==> src/rtl/dcache_controller.sv <==
// Direct-mapped, write-through, read-allocate data cache with a handshaked backing-memory port.
// Read hit: cpu_ready 1 cycle after acceptance. Misses and writes stall, with cpu_busy high, until mem_ready.
module dcache_controller #(
  parameter int ADDR_WIDTH = 32,
  parameter int DATA_WIDTH = 32,
  parameter int LINES      = 16,
  parameter int CNT_WIDTH  = 16
) (
  input  logic                  clock,
  input  logic                  reset,
  input  logic                  cpu_read,
  input  logic                  cpu_write,
  input  logic [ADDR_WIDTH-1:0] cpu_addr,
  input  logic [DATA_WIDTH-1:0] cpu_wdata,
  input  logic                  flush,
  output logic [DATA_WIDTH-1:0] cpu_rdata,
  output logic                  cpu_ready,
  output logic                  cpu_busy,
  output logic                  mem_req,
  output logic                  mem_we,
  output logic [ADDR_WIDTH-1:0] mem_addr,
  output logic [DATA_WIDTH-1:0] mem_wdata,
  input  logic                  mem_ready,
  input  logic [DATA_WIDTH-1:0] mem_rdata,
  output logic [CNT_WIDTH-1:0]  hit_count,
  output logic [CNT_WIDTH-1:0]  miss_count
);

  localparam int INDEX_BITS = $clog2(LINES);
  localparam int TAG_BITS   = ADDR_WIDTH - 2 - INDEX_BITS;

  typedef enum logic [1:0] {IDLE, READ_MEM, WRITE_MEM, RESPOND} state_t;

  state_t state, state_nxt;

  logic [LINES-1:0]      valid;
  logic [TAG_BITS-1:0]   tag_store  [LINES];
  logic [DATA_WIDTH-1:0] data_store [LINES];

  logic [INDEX_BITS-1:0] cpu_index, mem_index;
  logic [TAG_BITS-1:0]   cpu_tag, mem_tag;
  logic                  hit;
  logic                  unused_addr_bits;

  assign cpu_index        = cpu_addr[INDEX_BITS+1:2];
  assign cpu_tag          = cpu_addr[ADDR_WIDTH-1:INDEX_BITS+2];
  assign mem_index        = mem_addr[INDEX_BITS+1:2];
  assign mem_tag          = mem_addr[ADDR_WIDTH-1:INDEX_BITS+2];
  assign hit              = valid[cpu_index] && (tag_store[cpu_index] == cpu_tag);
  assign unused_addr_bits = ^{cpu_addr[1:0], mem_addr[1:0]};

  logic [DATA_WIDTH-1:0] rdata_nxt, wdata_nxt, line_dat;
  logic [ADDR_WIDTH-1:0] addr_nxt;
  logic                  ready_nxt, busy_nxt, req_nxt, we_nxt;
  logic                  line_we, set_valid, clr_all, hit_inc, miss_inc;
  logic [INDEX_BITS-1:0] line_idx;
  logic [TAG_BITS-1:0]   line_tag;

  always_comb begin
    state_nxt = state;
    rdata_nxt = cpu_rdata;
    ready_nxt = 1'b0;
    busy_nxt  = cpu_busy;
    req_nxt   = mem_req;
    we_nxt    = mem_we;
    addr_nxt  = mem_addr;
    wdata_nxt = mem_wdata;
    line_we   = 1'b0;
    line_idx  = cpu_index;
    line_tag  = cpu_tag;
    line_dat  = cpu_wdata;
    set_valid = 1'b0;
    clr_all   = 1'b0;
    hit_inc   = 1'b0;
    miss_inc  = 1'b0;
    case (state)
      IDLE: begin
        if (flush) begin
          clr_all = 1'b1;
        end else if (cpu_write) begin
          // Write-through: the line is only updated when already resident.
          line_we   = hit;
          hit_inc   = hit;
          miss_inc  = !hit;
          req_nxt   = 1'b1;
          we_nxt    = 1'b1;
          addr_nxt  = {cpu_addr[ADDR_WIDTH-1:2], 2'b00};
          wdata_nxt = cpu_wdata;
          busy_nxt  = 1'b1;
          state_nxt = WRITE_MEM;
        end else if (cpu_read) begin
          busy_nxt = 1'b1;
          if (hit) begin
            rdata_nxt = data_store[cpu_index];
            hit_inc   = 1'b1;
            ready_nxt = 1'b1;
            state_nxt = RESPOND;
          end else begin
            miss_inc  = 1'b1;
            req_nxt   = 1'b1;
            we_nxt    = 1'b0;
            addr_nxt  = {cpu_addr[ADDR_WIDTH-1:2], 2'b00};
            state_nxt = READ_MEM;
          end
        end
      end
      READ_MEM: begin
        if (mem_ready) begin
          line_we   = 1'b1;
          set_valid = 1'b1;
          line_idx  = mem_index;
          line_tag  = mem_tag;
          line_dat  = mem_rdata;
          rdata_nxt = mem_rdata;
          req_nxt   = 1'b0;
          ready_nxt = 1'b1;
          state_nxt = RESPOND;
        end
      end
      WRITE_MEM: begin
        if (mem_ready) begin
          req_nxt   = 1'b0;
          we_nxt    = 1'b0;
          ready_nxt = 1'b1;
          state_nxt = RESPOND;
        end
      end
      RESPOND: begin
        busy_nxt  = 1'b0;
        state_nxt = IDLE;
      end
      default: state_nxt = IDLE;
    endcase
  end

  always_ff @(posedge clock) begin
    if (reset) begin
      state      <= IDLE;
      valid      <= '0;
      cpu_rdata  <= '0;
      cpu_ready  <= 1'b0;
      cpu_busy   <= 1'b0;
      mem_req    <= 1'b0;
      mem_we     <= 1'b0;
      mem_addr   <= '0;
      mem_wdata  <= '0;
      hit_count  <= '0;
      miss_count <= '0;
    end else begin
      state     <= state_nxt;
      cpu_rdata <= rdata_nxt;
      cpu_ready <= ready_nxt;
      cpu_busy  <= busy_nxt;
      mem_req   <= req_nxt;
      mem_we    <= we_nxt;
      mem_addr  <= addr_nxt;
      mem_wdata <= wdata_nxt;
      if (clr_all) valid <= '0;
      else if (set_valid) valid[line_idx] <= 1'b1;
      if (hit_inc && hit_count != {CNT_WIDTH{1'b1}}) hit_count <= hit_count + 1'b1;
      if (miss_inc && miss_count != {CNT_WIDTH{1'b1}}) miss_count <= miss_count + 1'b1;
    end
  end

  // Tag and data arrays need no reset: valid bits qualify every lookup.
  always_ff @(posedge clock) begin
    if (!reset && line_we) begin
      tag_store[line_idx]  <= line_tag;
      data_store[line_idx] <= line_dat;
    end
  end

endmodule

==> config.mk <==
export PLATFORM = asap7
export DESIGN_NAME = dcache_controller
export DESIGN_NICKNAME = d
export VERILOG_FILES = /design/src/rtl/dcache_controller.sv
export SDC_FILE = /design/constraint.sdc
export NUM_CORES = 1
export LEC_CHECK = 0
export ABC_AREA = 1
export BUFFER_PORTS_ARGS = -buffer_cell BUFx3_ASAP7_75t_R
export CORE_UTILIZATION = 35
export CORNER = WC
export DETAILED_ROUTE_END_ITERATION = 10
export PLACE_DENSITY_LB_ADDON = 0.12
export SLEW_MARGIN = 20
export SYNTH_ARGS = -nofsm -noshare
export SYNTH_HDL_FRONTEND = slang
export SYNTH_SLANG_ARGS = --single-unit
export TNS_END_PERCENT = 50
==> constraint.sdc <==
# times in ps, capacitances in fF
create_clock -name clock -period 1760 [get_ports clock]
set_clock_uncertainty 5 [all_clocks]
set_input_delay 264 -clock clock [delete_from_list [all_inputs] [get_ports clock]]
set_output_delay 264 -clock clock [all_outputs]
set_load 0.5 [all_outputs]
==> results.cfg <==
[run_status]
status = complete, no violations

[cells_and_area]
fill_cells = 15800
layout-drive-gt1-share_pct = 34.3
fin_area_um2 = 1220
nNetsFinal = 8359
n_antenna_cell = 0
multi_input_area_um2 = 725
regArea_um2 = 314
syn_to_final_growth_pct = 1.43

[global_route]
use_m3_pct = 23.9
grt_pass1_vias = 65700
m2_usage_pct = 25.8
overflow = 0
busiest_layer = M2
grt_max_degree = 119
m4_usage_pct = 1.28
grt_use_total_pct = 10.9
grt_pass1_wl_um = 47100

[route]
drt-initial-drc-count = 854
drc = 0
dr.pass1.iters = 4
avgViaCountPerCell = 8.17
drtAntennaViolNets = 0
drt-wirelength-per-cell_um = 3.80
vias = 73200
wl_um = 34100

[synth]
synthArstFlopShare_pct = 0
yosysWarnings = 1
synth_top_area_share_pct = 26.1
synth.area.top_cells = DFFHQNx1 26%, NAND3x2 16%, OAI21x1 12%, NAND2x2 11%, BUFx12f 4.8%
synth_seq_area_share_pct = 26.1
synth-compound-area-share_pct = 22.7
netlist_top_cells_count = 1245 x INVx1, 1208 x OAI21x1, 1076 x DFFHQNx1
synthSimpleGateAreaFrac_pct = 37.4
synth_ff_type = DFFHQNx1
synth_cells = 8413
syn-mean-instance-area_um2 = 0.143
synth-seq-cells = 1076
synth_fa_ha_area_share_pct = 0
yosysMostFrequentCell = INVx1
synth_top_area_cell = DFFHQNx1
synth-xor-area-share_pct = 0.160
ys_types = 37
synth.cell_area_um2 = 1200
synth_comb_area_leader = simple AND/OR/NAND/NOR gates

[place]
hpwl_um = 20900
place_congestion = 0.550
dpl-instance-area_um2 = 1170
io_buffers = 229

[timing]
max_slew_margin_pct = 20.4
fmax_ghz = 0.755
tightest_slew_ps = 255
min_period_ps = 1325
rsz0062_at_grt = false
fin_tns_setup_ps = 0
drv_slew = 0
finalHoldViolCount = 0
period_share_pct = 75.3
setup_viol = 0

[setup_path]
crit_fanout = 61
cp-start-kind = input pin
slowest_delay_ps = 139
r2r_start = state[0]
crit_type = in -> reg
rrSetupSlack_ps = 568
required_ps = 1863
cp_common_cell = NAND2x1
arrival_ps = 1428
crit_chain = BUFx12, BUFx6f, BUFx5, AND2x2, INVx1, AOI21x1, NAND2x1, AOI21x1, OAI21x1, NAND2x1, NAND2x1, NOR2x1, NAND2x1, NOR2x1, NAND3x1, AOI21x1, BUFx5, BUFx5, NAND3x1, NAND2x2
r2r_end = tag_store[14][16]
crit_slowest_cell = BUFx5
path_buf_inv = 6
critical_path.top_delay_family = buffers and inverters
reg2reg_depth = 13
end_kind = register

[hold_path]
worstHoldStart = valid[14]
hold_path_end = valid[14]
hold_path.class = reg -> reg
whs_path_depth = 1

[floorplan]
ios = 234
die-area_um2 = 3670
coreArea_um2 = 3420
placement_rows = 216
fp.dieW_um = 60.6
start_util_pct = 35.2
fp.dieH_um = 60.6

[clock_tree]
cts_setup_buffers = 0
ctsHoldBuffers = 0
cts_tree = built
htreeDepth = 3
clock-sinks = 1076
clk_pin_slew_ps = 21
cts_max_path_buffers = 3
ctsResizeCount = 0
clock_latency_ps = 143
cts_buffers = 72
ctsRootBufferMaster = BUFx16f

[flow_run]
drv_cap = 0

[power]
peakVddDrop_v = 0.00106
p_per_area_nw_per_um2 = 1470
leakage_nw = 14100
## metrics by stage
step / total power [mW] / utilization, % / cells / hold WS, ps / setup WS (ps)
after floorplan: 1.12 / - / 8414 / 71.4 / 900
after global placement: 1.16 / 34.0 / 8775 / 74.1 / 326
after detailed placement: 1.17 / 34.2 / 8799 / 74.5 / 320
after CTS: 1.80 / 35.4 / 8931 / 75.9 / 485
after global routing: 1.84 / 35.7 / 8965 / 78.3 / 395
final: 1.79 / 35.7 / 8965 / 74.7 / 435
## how the worst max path moves through the flow
stage	startpoint	endpoint	slack (ps)	depth (start not counted)
2_1_floorplan	cpu_addr[2]	tag_store[10][11]	900	21
3_3_place_gp	cpu_addr[2]	data_store[1][22]	326	20
3_5_place_dp	cpu_addr[2]	tag_store[10][19]	320	19
4_1_cts	cpu_addr[2]	tag_store[10][19]	485	20
5_1_grt	cpu_addr[2]	tag_store[10][19]	395	22
6_report	cpu_addr[2]	tag_store[10][19]	435	20
## area by class of cell
class | instances | share of cell area [%]
clock buffer | 122 | 3.33
inverter | 1258 | 4.64
tap | 650 | 1.55
multi-input combinational | 5265 | 59.4
sequential | 1076 | 25.7
tie | 2 | 0.00717
timing repair buffer | 582 | 5.22
clock inverter | 10 | 0.0980
## power breakdown
group,switching (mW),leakage (nW),internal (mW),total (mW)
clock,0.234,912,0.405,0.640
combinational,0.298,10400,0.150,0.458
sequential,0.0228,2770,0.667,0.693
## worst reg2reg max path: stages (launching register included)
cell and delay, ps:
DFFHQNx1 104, INVx1 49, AND3x1 125, INVx2 77, BUFx2 108, OA21x2 76, INVx1 24, NOR2x1 28
AND2x2 89, INVx4 104, BUFx5 157, BUFx2 148, OAI21x1 46, NAND2x2 25
## state kept, by name (all words and copies together), names as in the netlist, 2 cells and up
signal / count
cpu_rdata: 32
data_store: 512
hit_count: 16
mem_wdata: 32
miss_count: 16
state: 2
mem_addr: 30
tag_store: 416
valid: 16
## cells by family after synthesis
| kind of cell | Yosys count |
|---|---|
| other | 1 |
| buffers and inverters | 2071 |
| flip-flops | 1076 |
| AND/OR/NAND/NOR | 2749 |
| XOR/XNOR | 12 |
| AO/OA/AOI/OAI | 2504 |
## layer usage
metal  share of wire (%)  wire, um
M4                   4.5      1540
M6                     0         0
M7                     0         0
M2                    41     14100
M3                    52     17800
M5                   1.9       656
## layout by cell type (no fill, tap or decap), types with 19 or more instances in the layout
master    synthesis  final
INVx1          1245   1224
OAI21x1        1208   1208
DFFHQNx1       1076   1076
NAND2x2         917    917
NAND3x2         651    651
AO21x1          532    474
NAND2x1         409    409
AOI21x1         383    383
OA21x2          325    325
NAND3x1         293    293
BUFx3           188    267
NOR2x1          260    260
BUFx2           288    152
AND2x2           96     96
BUFx24            0     81
BUFx5            60     72
AND3x1           64     64
AO21x2            0     58
BUFx6f           17     52
OR3x1            39     39
BUFx10            1     39
OA211x2          35     35
BUFx16f           0     22
AOI211x1         19     19
(Power assumes the default switching activity.)
